==> src/rtl/mips_reg_dump_if.sv <==
// Bundle of every non-clock/reset signal of the register-file dump engine.
//   master : the dump engine (drives read addresses, output stream, status)
//   slave  : the environment (register file, consumer and controller)
// Signals:
//   start/abort             control pulses into the engine
//   read_reg_1/read_reg_2   register-file read addresses (even/odd of a pair)
//   read_data_1/read_data_2 combinational register-file read data
//   out_valid/out_ready     stream handshake, out_data/out_index the payload
//   busy/done/checksum      status and result of the dump
interface mips_reg_dump_if #(
  parameter int unsigned ADDR_WIDTH = 3,
  parameter int unsigned DATA_WIDTH = 32
);
  logic                  start;
  logic                  abort;
  logic [ADDR_WIDTH-1:0] read_reg_1;
  logic [ADDR_WIDTH-1:0] read_reg_2;
  logic [DATA_WIDTH-1:0] read_data_1;
  logic [DATA_WIDTH-1:0] read_data_2;
  logic                  out_valid;
  logic                  out_ready;
  logic [DATA_WIDTH-1:0] out_data;
  logic [ADDR_WIDTH-1:0] out_index;
  logic                  busy;
  logic                  done;
  logic [DATA_WIDTH-1:0] checksum;

  modport master (
    input  start, abort, read_data_1, read_data_2, out_ready,
    output read_reg_1, read_reg_2, out_valid, out_data, out_index, busy, done, checksum
  );

  modport slave (
    output start, abort, read_data_1, read_data_2, out_ready,
    input  read_reg_1, read_reg_2, out_valid, out_data, out_index, busy, done, checksum
  );
endinterface

==> src/rtl/mips_reg_dump.sv <==
// Read-side dump engine for the MIPS register file. On start it reads the file two
// registers per pass through its two combinational read ports, buffers the pair and
// streams both words out over valid/ready, then pulses done with a wrapping checksum.
// Ports:
//   clk     system clock, all state changes on posedge
//   reset   asynchronous active-high reset
//   io_bus  mips_reg_dump_if.master (control, read port, output stream, status)
module mips_reg_dump #(
  parameter int unsigned NUM_REGS   = 8,
  parameter int unsigned ADDR_WIDTH = 3,
  parameter int unsigned DATA_WIDTH = 32
) (
  input logic              clk,
  input logic              reset,
  mips_reg_dump_if.master  io_bus
);

  typedef enum logic [2:0] {
    StIdle,
    StRead,
    StSendA,
    StSendB,
    StDone
  } state_e;

  localparam logic [ADDR_WIDTH-1:0] LastK = ADDR_WIDTH'(NUM_REGS / 2 - 1);

  state_e                r_state, w_state_next;
  logic [ADDR_WIDTH-1:0] r_k, w_k_next;
  logic [ADDR_WIDTH-1:0] r_addr_1, w_addr_1_next;
  logic [ADDR_WIDTH-1:0] r_addr_2, w_addr_2_next;
  logic [DATA_WIDTH-1:0] r_hold_a, w_hold_a_next;
  logic [DATA_WIDTH-1:0] r_hold_b, w_hold_b_next;
  logic [DATA_WIDTH-1:0] r_sum, w_sum_next;
  logic [DATA_WIDTH-1:0] r_checksum, w_checksum_next;
  logic                  w_hs;

  assign w_hs = io_bus.out_valid && io_bus.out_ready;

  always_comb begin
    w_state_next    = r_state;
    w_k_next        = r_k;
    w_sum_next      = r_sum;
    w_checksum_next = r_checksum;
    w_hold_a_next   = r_hold_a;
    w_hold_b_next   = r_hold_b;

    unique case (r_state)
      StIdle: begin
        if (io_bus.start && !io_bus.abort) begin
          w_state_next = StRead;
          w_k_next     = '0;
          w_sum_next   = '0;
        end
      end
      StRead: begin
        // Snapshot of the pair is taken at the edge closing this cycle.
        w_hold_a_next = io_bus.read_data_1;
        w_hold_b_next = io_bus.read_data_2;
        w_state_next  = StSendA;
      end
      StSendA: begin
        if (w_hs) begin
          w_sum_next   = r_sum + r_hold_a;
          w_state_next = StSendB;
        end
      end
      StSendB: begin
        if (w_hs) begin
          w_sum_next = r_sum + r_hold_b;
          if (r_k == LastK) begin
            w_checksum_next = r_sum + r_hold_b;
            w_state_next    = StDone;
          end else begin
            w_k_next     = r_k + ADDR_WIDTH'(1);
            w_state_next = StRead;
          end
        end
      end
      StDone: begin
        w_state_next = StIdle;
      end
      default: begin
        w_state_next = StIdle;
      end
    endcase

    // Abort beats any handshake; the partial sum is dropped, the last checksum kept.
    if (io_bus.abort && (r_state != StIdle)) begin
      w_state_next    = StIdle;
      w_k_next        = r_k;
      w_sum_next      = r_sum;
      w_checksum_next = r_checksum;
    end
  end

  // Addresses are registered so the read port sees a clean value for the whole
  // READ cycle; they stay on the current pair while its words are sent.
  always_comb begin
    w_addr_1_next = r_addr_1;
    w_addr_2_next = r_addr_2;
    if (w_state_next == StRead) begin
      w_addr_1_next = w_k_next << 1;
      w_addr_2_next = (w_k_next << 1) | ADDR_WIDTH'(1);
    end else if (w_state_next == StIdle) begin
      w_addr_1_next = '0;
      w_addr_2_next = '0;
    end
  end

  always_ff @(posedge clk or posedge reset) begin
    if (reset) begin
      r_state    <= StIdle;
      r_k        <= '0;
      r_addr_1   <= '0;
      r_addr_2   <= '0;
      r_hold_a   <= '0;
      r_hold_b   <= '0;
      r_sum      <= '0;
      r_checksum <= '0;
    end else begin
      r_state    <= w_state_next;
      r_k        <= w_k_next;
      r_addr_1   <= w_addr_1_next;
      r_addr_2   <= w_addr_2_next;
      r_hold_a   <= w_hold_a_next;
      r_hold_b   <= w_hold_b_next;
      r_sum      <= w_sum_next;
      r_checksum <= w_checksum_next;
    end
  end

  always_comb begin
    io_bus.out_valid = 1'b0;
    io_bus.out_data  = '0;
    io_bus.out_index = '0;
    unique case (r_state)
      StSendA: begin
        io_bus.out_valid = 1'b1;
        io_bus.out_data  = r_hold_a;
        io_bus.out_index = r_addr_1;
      end
      StSendB: begin
        io_bus.out_valid = 1'b1;
        io_bus.out_data  = r_hold_b;
        io_bus.out_index = r_addr_2;
      end
      default: begin
        io_bus.out_valid = 1'b0;
      end
    endcase
  end

  assign io_bus.read_reg_1 = r_addr_1;
  assign io_bus.read_reg_2 = r_addr_2;
  assign io_bus.busy       = (r_state != StIdle);
  assign io_bus.done       = (r_state == StDone);
  assign io_bus.checksum   = r_checksum;

endmodule

==> src/flat_wrapper.sv <==
// flat-port wrapper written by rule: the top's interface ports become plain ports
module mips_reg_dump_flat 
#(
  parameter int unsigned NUM_REGS   = 8,
  parameter int unsigned ADDR_WIDTH = 3,
  parameter int unsigned DATA_WIDTH = 32
)
  (clk, reset, io_bus_start, io_bus_abort, io_bus_read_data_1, io_bus_read_data_2, io_bus_out_ready, io_bus_read_reg_1, io_bus_read_reg_2, io_bus_out_valid, io_bus_out_data, io_bus_out_index, io_bus_busy, io_bus_done, io_bus_checksum);
  mips_reg_dump_if #(.ADDR_WIDTH(ADDR_WIDTH), .DATA_WIDTH(DATA_WIDTH)) io_bus_i ();
  input logic clk;
  input logic reset;
  input wire logic [$bits(io_bus_i.start)-1:0] io_bus_start;
  input wire logic [$bits(io_bus_i.abort)-1:0] io_bus_abort;
  input wire logic [$bits(io_bus_i.read_data_1)-1:0] io_bus_read_data_1;
  input wire logic [$bits(io_bus_i.read_data_2)-1:0] io_bus_read_data_2;
  input wire logic [$bits(io_bus_i.out_ready)-1:0] io_bus_out_ready;
  output wire logic [$bits(io_bus_i.read_reg_1)-1:0] io_bus_read_reg_1;
  output wire logic [$bits(io_bus_i.read_reg_2)-1:0] io_bus_read_reg_2;
  output wire logic [$bits(io_bus_i.out_valid)-1:0] io_bus_out_valid;
  output wire logic [$bits(io_bus_i.out_data)-1:0] io_bus_out_data;
  output wire logic [$bits(io_bus_i.out_index)-1:0] io_bus_out_index;
  output wire logic [$bits(io_bus_i.busy)-1:0] io_bus_busy;
  output wire logic [$bits(io_bus_i.done)-1:0] io_bus_done;
  output wire logic [$bits(io_bus_i.checksum)-1:0] io_bus_checksum;
  assign io_bus_i.start = io_bus_start;
  assign io_bus_i.abort = io_bus_abort;
  assign io_bus_i.read_data_1 = io_bus_read_data_1;
  assign io_bus_i.read_data_2 = io_bus_read_data_2;
  assign io_bus_i.out_ready = io_bus_out_ready;
  assign io_bus_read_reg_1 = io_bus_i.read_reg_1;
  assign io_bus_read_reg_2 = io_bus_i.read_reg_2;
  assign io_bus_out_valid = io_bus_i.out_valid;
  assign io_bus_out_data = io_bus_i.out_data;
  assign io_bus_out_index = io_bus_i.out_index;
  assign io_bus_busy = io_bus_i.busy;
  assign io_bus_done = io_bus_i.done;
  assign io_bus_checksum = io_bus_i.checksum;
  mips_reg_dump #(.NUM_REGS(NUM_REGS), .ADDR_WIDTH(ADDR_WIDTH), .DATA_WIDTH(DATA_WIDTH)) u_core (.clk(clk), .reset(reset), .io_bus(io_bus_i));
endmodule
==> config.mk <==
export PLATFORM = asap7
export DESIGN_NAME = mips_reg_dump_flat
export DESIGN_NICKNAME = d
export VERILOG_FILES = /design/src/rtl/mips_reg_dump_if.sv /design/src/rtl/mips_reg_dump.sv /design/src/flat_wrapper.sv
export SDC_FILE = /design/constraint.sdc
export NUM_CORES = 1
export LEC_CHECK = 0
export BUFFER_PORTS_ARGS = -buffer_cell BUFx2_ASAP7_75t_R
export CAP_MARGIN = 20
export CORE_MARGIN = 1
export CORE_UTILIZATION = 50
export CORNER = WC
export DETAILED_ROUTE_END_ITERATION = 10
export GPL_TIMING_DRIVEN = 0
export PLACE_DENSITY = 0.71
export SYNTH_ARGS = -nofsm -noshare
export SYNTH_HDL_FRONTEND = slang
export SYNTH_SLANG_ARGS = --single-unit
==> constraint.sdc <==
# times in ps, capacitances in fF
create_clock -name clk -period 2280 [get_ports clk]
set_clock_uncertainty 15 [all_clocks]
set_input_delay 456 -clock clk [delete_from_list [all_inputs] [get_ports clk]]
set_output_delay 456 -clock clk [all_outputs]
set_load 10 [all_outputs]
==> results of run 1 <==
## logic make-up (layout without fill, tap and decap cells)
logic type | Yosys count | after routing | synth area share, %
buf+inv | 249 | 428 | 9.10
flops | 137 | 137 | 30.4
other cells | 2 | 138 | 0.0512
xor+xnor | 134 | 134 | 12.7
simple gates | 377 | 377 | 19.6
fa+ha+maj | 42 | 42 | 3.31
compound gates | 360 | 360 | 24.9
## where the power goes
| group | internal, uW | total (uW) | leakage (uW) | switching, uW |
|---|---|---|---|---|
| logic | 157 | 306 | 1.72 | 148 |
| clock network | 36.0 | 59.7 | 0.110 | 23.6 |
| registers | 63.8 | 77.9 | 0.318 | 13.8 |
## stage by stage
step,std cells,instance area (um^2),power (uW)
CTS,1752,198,442
floorplan,1437,177,342
detailed placement,1720,193,382
global route,1752,198,458
finish,1752,198,444
global placement,1716,191,380
## synthesized netlist by cell type, types with 13 or more instances
cell,count,area [um^2]
OA21x2,157,16.0
NAND2x1,149,13.0
DFFASRHQNx1,137,51.9
INVx1,119,5.21
BUFx2,102,7.44
OR2x2,84,7.35
XOR2x2,64,10.3
OA211x2,55,6.42
XNOR2x2,53,8.50
AND2x2,48,4.20
MAJx2,40,5.25
AO21x1,35,3.06
OR3x1,23,2.01
NOR2x1,21,1.84
OAI21x1,21,2.45
AO221x1,20,2.92
AND3x1,19,1.66
BUFx3,18,1.57
OR4x1,17,1.74
XNOR2x1,17,2.97
AOI21x1,14,1.63
OA22x2,14,2.04
AND4x1,13,1.33
## layer usage
metal  part of all wire [%]  wire (um)  vias up
M1                        -          -     4783
M2                       39       1600     7186
M3                       47       1920      857
M4                       12        507      111
M5                      2.5        102        0
M6                        0          0        0
M7                        0          0        -
## critical path, stage by stage (launching register included)
cell and delay (ps):
DFFASRHQNx1 121, INVx1 64, NAND2x1 69, INVx1 81, BUFx2 72, OA211x2 69, BUFx2 33, BUFx2 53
## worst min path at each step
stage          slack [ps]             to  cells past startpoint
2_1_floorplan          68  u_core.r_k[2]                      1
3_3_place_gp           72  u_core.r_k[2]                      1
3_5_place_dp           74  u_core.r_k[2]                      1
4_1_cts                74  u_core.r_k[2]                      1
5_1_grt                80  u_core.r_k[2]                      1
6_report               74  u_core.r_k[2]                      1
## layout make-up
cell class / count / area (um^2) / share of cell area (%)
buffer: 130 / 10.4 / 5.22
clock buffer: 25 / 4.91 / 2.48
clock inverter: 7 / 0.598 / 0.302
inverter: 119 / 5.25 / 2.65
multi-input combinational: 913 / 103 / 52.2
sequential: 137 / 51.9 / 26.2
tap: 136 / 3.97 / 2.00
tie: 138 / 6.04 / 3.05
timing repair buffer: 147 / 11.7 / 5.91
## cell usage in the layout, fill, tap and decap left out, types with 13 or more instances in the layout
cell         netlist  routed
NOR2x1            21      21
AO21x1            35      35
TIEHIx1            1     137
XOR2x2            64      64
OA211x2           55      55
OA21x2           157     157
OR3x1             23      23
AOI21x1           14      14
AND2x2            48      48
OAI21x1           21      21
BUFx3             18      18
XNOR2x1           17      17
MAJx2             40      40
AO221x1           20      20
OR4x1             17      17
BUFx2            102     245
NAND2x1          149     149
AND4x1            13      13
XNOR2x2           53      53
BUFx10             0      21
OR2x2             84      84
AND3x1            19      19
DFFASRHQNx1      137     137
INVx1            119     118
OA22x2            14      14
## registers in the layout (all words and copies together), names as in the netlist
signal                    count
u_core.r_state                3
u_core.io_bus.checksum       32
u_core.r_hold_a              32
u_core.r_hold_b              32
u_core.io_bus.read_reg_2      2
u_core.r_sum                 32
u_core.r_k                    3
u_core.io_bus.read_reg_1      1
==> impl_metrics.csv, run 1 <==
group,metric,value,unit
cells_and_area,layout.nets,1674,
synthesis,synth.distinct_cells,42,
route,drc,0,
synthesis,seq_area_frac_synth,30.4,%
clock_tree,clkTransAtPathRegs,23,ps
clock_tree,cts_buffers,17,
run_status,status,"finished clean",
synthesis,syn_area,171,um^2
critical_path,reg2reg_slack,1533,ps
critical_path,rr_startpoint,"u_core.r_state[1]",
clock_tree,post_cts_resized,0,
floorplanning,die_h,20.5,um
cells_and_area,drive_above_1_share,52.2,%
cells_and_area,utilization,58.6,%
route,drtIter0Drc,296,
critical_path,critPathCapture,"io_bus_out_data[18]",
sta,tns,0,ps
clock_tree,postCtsHoldBufs,0,
cells_and_area,antennaDiodeCount,0,
critical_path,critPathArrivalTime,696,ps
clock_tree,cts.sinks,137,
cells_and_area,final.fill_count,1904,
floorplanning,ios,145,
critical_path,path_max_fanout,10,
floorplanning,die_w,20.5,um
route,vias,12937,
sta,hold_viol,0,
clock_tree,cts_setup_buffers,0,
placed_design,gp_congestion,0.590,
route,dr.pass1.iters,4,
sta,fin_crit_sh,51.2,%
route,wl_per_cell,2.36,um
critical_path,startpoint_type,"flop",
hold_path,hold_class,"flop to flop",
synthesis,synth_seq_cells,137,
global_route,gr-usage-m2,29.6,%
critical_path,r2r-end,"u_core.io_bus.checksum[1]",
power,power_density,2240,mW/mm^2
critical_path,cp.required,1809,ps
critical_path,startpoint,"u_core.r_state[1]",
clock_tree,cts_tree,"done",
power,ir_worst_vdd,0.797,mV
floorplanning,fp.coreArea,338,um^2
sta,whs,74.0,ps
synthesis,synth_cells,1301,
global_route,top_usage_layer,"M2",
clock_tree,htreeDepth,4,
route,wl,4130,um
sta,fin_ws,1113,ps
global_route,grt_util_all_layers,12.0,%
synthesis,async_reset_ff_share,100,%
placed_design,preCtsSetupSlack,1266,ps
placed_design,portBuffers,143,
sta,finalSetupViolCount,0,
sta,slew_violations,0,
hold_path,min_from,"u_core.r_k[2]",
cells_and_area,syn_to_final_growth,15.9,%
sta,period_minus_slack,1167,ps
global_route,grt_pass1_wl,6170,um
floorplanning,start_util,50.6,%
route,ant_nets,0,
placed_design,place_hpwl,3360,um
sta,max_freq,857,MHz
global_route,grt_start_max_net_pins,37,
global_route,overflow,0,
sta,tightest_slew,172,ps
critical_path,end_kind,"output pin",
clock_tree,cts_max_path_buffers,2,
sta,rsz0062_at_grt,"no",
floorplanning,dieArea,420,um^2
synthesis,syn_avg_cell_area,0.131,um^2
synthesis,synth_ff_type,"DFFASRHQNx1",
clock_tree,cts_root_buf,"BUFx4",
power,total_leakage_power,2.15,uW
critical_path,path_class,"flop to output pin",
sta,timing.slew.headroom,46.1,%
floorplanning,num_rows,68,
global_route,first_global_vias,11423,
clock_tree,clock_latency,129,ps
job,drv_cap,0,
critical_path,rr_worst_depth,9,
synthesis,ys_warn_count,1,
global_route,m4_usage,3.48,%
route,vias_per_cell,7.38,
global_route,grtUsagem3,23.1,%
No activity file was read; power rests on OpenSTA's default activity.
==> run 2, diff against run 1 <==
--- a/config.mk
+++ b/config.mk
@@ -5,6 +5,7 @@
 export SDC_FILE = /design/constraint.sdc
 export NUM_CORES = 1
 export LEC_CHECK = 0
+export ABC_AREA = 1
 export BUFFER_PORTS_ARGS = -buffer_cell BUFx2_ASAP7_75t_R
 export CAP_MARGIN = 20
 export CORE_MARGIN = 1
@@ -12,7 +13,7 @@
 export CORNER = WC
 export DETAILED_ROUTE_END_ITERATION = 10
 export GPL_TIMING_DRIVEN = 0
-export PLACE_DENSITY = 0.71
+export PLACE_DENSITY = 0.74
 export SYNTH_ARGS = -nofsm -noshare
 export SYNTH_HDL_FRONTEND = slang
 export SYNTH_SLANG_ARGS = --single-unit
==> constraint.sdc (replaced) <==
# times in ps, capacitances in fF
create_clock -name clk -period 1000 [get_ports clk]
set_clock_uncertainty 15 [all_clocks]
set_input_delay 200 -clock clk [delete_from_list [all_inputs] [get_ports clk]]
set_output_delay 200 -clock clk [all_outputs]
set_load 10 [all_outputs]
==> run 2 against run 1 <==
Effect of this change:
- worst setup slack lost 1000 ps
- sequential share of layout area shrank 2.9 points
- die area up 13%
- register-to-register slack worse by 1100 ps
- combinational power rose to 4.1 times the previous value
- critical path depth unchanged
- critical endpoint is now io_bus_out_data[16]
- largest power group unchanged
- highest routed layer unchanged
==> impl_metrics.csv, run 2 <==
group,metric,value,unit
run_status,status,"finished clean",
synthesis,synth_seq_cells,137,
clock_tree,postCtsHoldBufs,0,
global_route,grt_start_max_net_pins,42,
floorplanning,num_rows,73,
floorplanning,start_util,50.4,%
synthesis,syn_avg_cell_area,0.122,um^2
floorplanning,die_h,21.8,um
route,wl_m4,468,um
power,pwr-share-seq,15.4,%
cells_and_area,layout_common_cells,"INVx1 (253), NOR2x1 (236), BUFx2 (181)",
sta,period_minus_slack,907,ps
global_route,first_global_vias,13675,
global_route,overflow,0,
power,p_clk_share,7.8,%
clock_tree,clock_latency,135,ps
hold_path,hold_class,"flop to flop",
route,drc,0,
route,routed.top_layer,"M5",
placed_design,portBuffers,143,
cells_and_area,layout_commonest_cell,"INVx1",
power,total_leakage_power,2.31,uW
route,vias,14589,
synthesis,ys_warn_count,1,
critical_path,cp.required,785,ps
route,wirelength_m2,1800,um
critical_path,critPathArrivalTime,692,ps
floorplanning,dieArea,476,um^2
placed_design,place_hpwl,4150,um
placed_design,dp.cells,2044,
clock_tree,cts_root_buf,"BUFx4",
power,combPwrFrac,76.8,%
placed_design,preCtsSetupSlack,247,ps
synthesis,yosysMostFrequentCell,"INVx1",
job,drv_cap,0,
synthesis,syn_area,196,um^2
synthesis,seq_area_frac_synth,26.4,%
critical_path,startpoint_type,"flop",
clock_tree,cts_tree,"done",
power,switching_power,904,uW
sta,max_freq,1100,MHz
clock_tree,htreeDepth,4,
synthesis,synth_ff_type,"DFFASRHQNx1",
sta,hold_viol,0,
cells_and_area,layout.nets,1988,
clock_tree,cts_setup_buffers,0,
sta,tns,0,ps
power,ir_worst_vdd,2.28,mV
synthesis,synth_cells,1616,
global_route,grt_util_all_layers,12.4,%
power,power_density,7260,mW/mm^2
synthesis,synth.distinct_cells,40,
clock_tree,cts_max_path_buffers,2,
critical_path,end_kind,"output pin",
power,cell_internal_pwr,713,uW
route,dr.pass1.iters,4,
critical_path,path_class,"flop to output pin",
placed_design,gp_congestion,0.627,
sta,slew_violations,0,
route,ant_nets,0,
clock_tree,cts.sinks,137,
cells_and_area,antennaDiodeCount,0,
cells_and_area,design_area,223,um^2
cells_and_area,drive_above_1_share,27.5,%
placed_design,dpl_cell_area,218,um^2
sta,timing.slew.headroom,42.0,%
clock_tree,cts_buffers,17,
synthesis,synth_commonest_cells,"INVx1 (254), NOR2x1 (236), AOI21x1 (172)",
route,vias_per_cell,7.03,
cells_and_area,layout.cells.non_filler,2076,
clock_tree,post_cts_resized,0,
synthesis,async_reset_ff_share,100,%
route,drtIter0Drc,190,
sta,rsz0062_at_grt,"no",
floorplanning,die_w,21.8,um
sta,tightest_slew,186,ps
route,wl_per_cell,2.31,um
floorplanning,fp.coreArea,390,um^2
clock_tree,clkTransAtPathRegs,23,ps
floorplanning,ios,145,
global_route,grt_pass1_wl,7310,um
critical_path,path_max_fanout,10,
sta,finalSetupViolCount,0,
synthesis,yosysTopAreaCell,"DFFASRHQNx1",
sta,fin_crit_sh,90.7,%
power,power,1620,uW
synthesis,synth_top_area_share,26.4,%
route,wl,4800,um
cells_and_area,syn_to_final_growth,13.6,%
synthesis,netlist_top_cells_area,"DFFASRHQNx1 (26%), NOR2x1 (11%), AOI21x1 (10%)",
power,p_sw_share,55.8,%
route,wl_m3,2410,um
sta,fin_ws,93.4,ps
## run 2: area by class of cell
class                           instances  area, um^2
Fill cell                            2267         166
Multi-Input combinational cell       1116         123
Sequential cell                       137        51.9
Inverter                              279        12.7
Timing Repair Buffer                  146        11.4
Buffer                                 82        8.30
Tie cell                              138        6.04
Clock buffer                           23        4.34
Tap cell                              146        4.26
Clock inverter                          9       0.758
## run 2: logic make-up (layout without fill, tap and decap cells)
| logic type | Yosys count | in the layout | synth area share (%) |
|---|---|---|---|
| and+or+nand+nor | 490 | 490 | 24.6 |
| xor gates and xnor gates | 89 | 89 | 7.30 |
| adders and majority gates | 25 | 25 | 1.75 |
| buffers and inverters | 361 | 539 | 10.7 |
| other | 2 | 138 | 0.0446 |
| DFF | 137 | 137 | 26.4 |
| AOI/OAI and AO/OA | 512 | 512 | 29.2 |
## run 2: per-layer routing
metal / vias up / global-route usage (%)
M3: 868 / 25.7
M7: - / 0
M1: 5587 / -
M4: 134 / 2.52
M6: 0 / 0
M5: 0 / 2.79
M2: 8000 / 29.4
## run 2: power groups by stage
stage,sequential (uW),clock (uW),combinational [uW]
global route,253,133,1290
CTS,248,128,1240
floorplan,238,0,1070
finish,249,127,1240
detailed placement,250,0,1230
global placement,251,0,1220
## run 2: path summary, 6_finish.rpt
path | from | end | slack [ps] | cells after the start
hold reg to reg | u_core.io_bus.read_reg_2[0] | u_core.io_bus.read_reg_2[0] | 70 | 1
setup / recovery | u_core.r_state[1] | io_bus_out_data[16] | 93 | 7
max in group asynchronous | reset | u_core.io_bus.checksum[29] | 756 | 3
hold / removal | u_core.io_bus.read_reg_2[0] | u_core.io_bus.read_reg_2[0] | 70 | 1
min in group asynchronous | reset | u_core.r_hold_a[3] | 76 | 2
setup reg to reg | u_core.r_sum[1] | u_core.r_sum[16] | 392 | 10
## run 2: through the flow
stage / utilization (%) / hold slack (ps)
6_report: 57.3 / 70.0
5_1_grt: 57.3 / 68.4
4_1_cts: 57.3 / 70.1
3_5_place_dp: 56.0 / 68.0
3_3_place_gp: 55.7 / 69.6
2_1_floorplan: - / 64.9
## run 2: critical path, stage by stage (launching register included)
cell and delay, ps:
DFFASRHQNx1 119, INVx2 35, AND3x1 38, INVx1 70, BUFx2 94, BUFx2 86
OAI22x1 42, BUFx2 65
==> run 3, diff against run 2 <==
--- a/config.mk
+++ b/config.mk
@@ -8,12 +8,13 @@
 export ABC_AREA = 1
 export BUFFER_PORTS_ARGS = -buffer_cell BUFx2_ASAP7_75t_R
 export CAP_MARGIN = 20
-export CORE_MARGIN = 1
 export CORE_UTILIZATION = 50
 export CORNER = WC
+export CTS_BUF_LIST = BUFx4_ASAP7_75t_R
 export DETAILED_ROUTE_END_ITERATION = 10
 export GPL_TIMING_DRIVEN = 0
 export PLACE_DENSITY = 0.74
+export SKIP_CTS_REPAIR_TIMING = 1
 export SYNTH_ARGS = -nofsm -noshare
 export SYNTH_HDL_FRONTEND = slang
 export SYNTH_SLANG_ARGS = --single-unit
==> run 3 against run 2 <==
Effect of this change:
- flip-flop and latch count did not move
- first-iteration DRC count up 16%
- sequential share of layout area is 0.23 points higher
- cell count did not move
- critical path type unchanged
- critical endpoint is now io_bus_out_data[15]
==> impl_metrics.csv, run 3 (synthesis gave the netlist of run 2 again) <==
group,metric,value,unit
placed_design,place_hpwl,4150,um
cells_and_area,syn_to_final_growth,12.5,%
placed_design,gp_congestion,0.627,
clock_tree,clkTransAtPathRegs,37,ps
critical_path,r2r-end,"u_core.r_sum[16]",
critical_path,cp.required,785,ps
hold_path,hold_class,"flop to flop",
critical_path,path_max_fanout,10,
floorplanning,dieArea,476,um^2
global_route,overflow,0,
route,ant_nets,0,
power,ir_worst_vdd,2.13,mV
route,vias_per_cell,6.98,
critical_path,startpoint_type,"flop",
sta,period_minus_slack,900,ps
route,drtIter0Drc,221,
floorplanning,num_rows,73,
critical_path,rr_startpoint,"u_core.r_sum[1]",
clock_tree,cts_buffers,17,
run_status,status,"finished clean",
placed_design,dp.cells,2044,
global_route,grt_util_all_layers,12.4,%
clock_tree,cts_root_buf,"BUFx4",
floorplanning,ios,145,
global_route,grt_pass1_wl,7290,um
placed_design,dpl_cell_area,218,um^2
route,wl_per_cell,2.30,um
cells_and_area,layout_commonest_cell,"INVx1",
critical_path,rr_worst_depth,10,
critical_path,critPathCapture,"io_bus_out_data[15]",
sta,hold_viol,0,
sta,slew_violations,0,
critical_path,end_kind,"output pin",
power,power,1570,uW
clock_tree,cts_tree,"done",
clock_tree,cts.sinks,137,
route,drc,0,
critical_path,reg2reg_slack,393,ps
global_route,first_global_vias,13621,
route,dr.pass1.iters,4,
sta,tightest_slew,186,ps
cells_and_area,layout_common_cells,"INVx1 (253), NOR2x1 (236), BUFx2 (180)",
floorplanning,die_h,21.8,um
route,wirelength_m2,1790,um
cells_and_area,layout.cells.non_filler,2076,
route,wl_m3,2400,um
clock_tree,htreeDepth,4,
floorplanning,start_util,50.4,%
power,total_leakage_power,2.25,uW
critical_path,critPathArrivalTime,685,ps
floorplanning,fp.coreArea,390,um^2
clock_tree,clock_latency,122,ps
sta,rsz0062_at_grt,"no",
critical_path,startpoint,"u_core.r_state[1]",
cells_and_area,utilization,56.7,%
global_route,grt_start_max_net_pins,42,
sta,max_freq,1110,MHz
clock_tree,cts_max_path_buffers,2,
power,power_density,7110,mW/mm^2
floorplanning,die_w,21.8,um
sta,finalSetupViolCount,0,
placed_design,portBuffers,143,
route,wl_m4,482,um
route,wl,4790,um
critical_path,path_class,"flop to output pin",
route,vias,14495,
cells_and_area,drive_above_1_share,27.5,%
cells_and_area,antennaDiodeCount,0,
job,drv_cap,0,
sta,fin_crit_sh,90.0,%
cells_and_area,design_area,221,um^2
cells_and_area,layout.nets,1988,
sta,timing.slew.headroom,42.0,%
[run 3: where the power goes]
part           internal (uW)  switching, uW
combinational            455            785
sequential               184           64.5
clock                   29.7           49.8
[run 3: how the worst min path moves through the flow]
| stage | cells after the start | slack (ps) | startpoint | endpoint |
|---|---|---|---|---|
| floorplan | 1 | 65 | u_core.io_bus.read_reg_2[1] | u_core.io_bus.read_reg_2[1] |
| global placement | 1 | 70 | u_core.io_bus.read_reg_2[1] | u_core.io_bus.read_reg_2[1] |
| detailed placement | 1 | 68 | u_core.io_bus.read_reg_2[1] | u_core.io_bus.read_reg_2[1] |
| CTS | 1 | 70 | u_core.io_bus.read_reg_2[1] | u_core.io_bus.read_reg_2[1] |
| global route | 1 | 71 | u_core.io_bus.read_reg_2[1] | u_core.io_bus.read_reg_2[1] |
| finish | 1 | 70 | u_core.io_bus.read_reg_2[0] | u_core.io_bus.read_reg_2[0] |
[run 3: final cells by class]
cell class / instances / area, um^2
plain buffers: 82 / 8.30
clock buffers: 18 / 1.84
clock inverters: 14 / 1.05
fillers: 2285 / 169
inverters: 279 / 12.7
multi-input cells: 1116 / 123
flip-flops and latches: 137 / 51.9
well taps: 146 / 4.26
tie cells: 138 / 6.04
repair buffers: 146 / 11.4
[run 3: metal layers]
layer	GRT usage [%]	part of all wire, %
M2	29.4	37
M3	25.6	50
M4	2.55	10
M5	2.66	2.4
M6	0	0
M7	0	0
[run 3: per-stage QoR]
| stage | worst slack [ps] | hold slack [ps] | setup TNS [ps] |
|---|---|---|---|
| 6_report | 99.8 | 69.6 | 0 |
| 5_1_grt | 76.6 | 71.1 | 0 |
| 4_1_cts | 102 | 69.6 | 0 |
| 3_5_place_dp | 247 | 68.0 | 0 |
| 3_3_place_gp | -79.0 | 69.6 | -9041 |
| 2_1_floorplan | 132 | 64.9 | 0 |
[run 3: worst max-delay path, stage by stage (launching register included)]
cell and delay, ps:
DFFASRHQNx1 125, INVx2 35, AND3x1 38, INVx1 68
BUFx2 92, BUFx2 87, OAI22x1 43, BUFx2 65
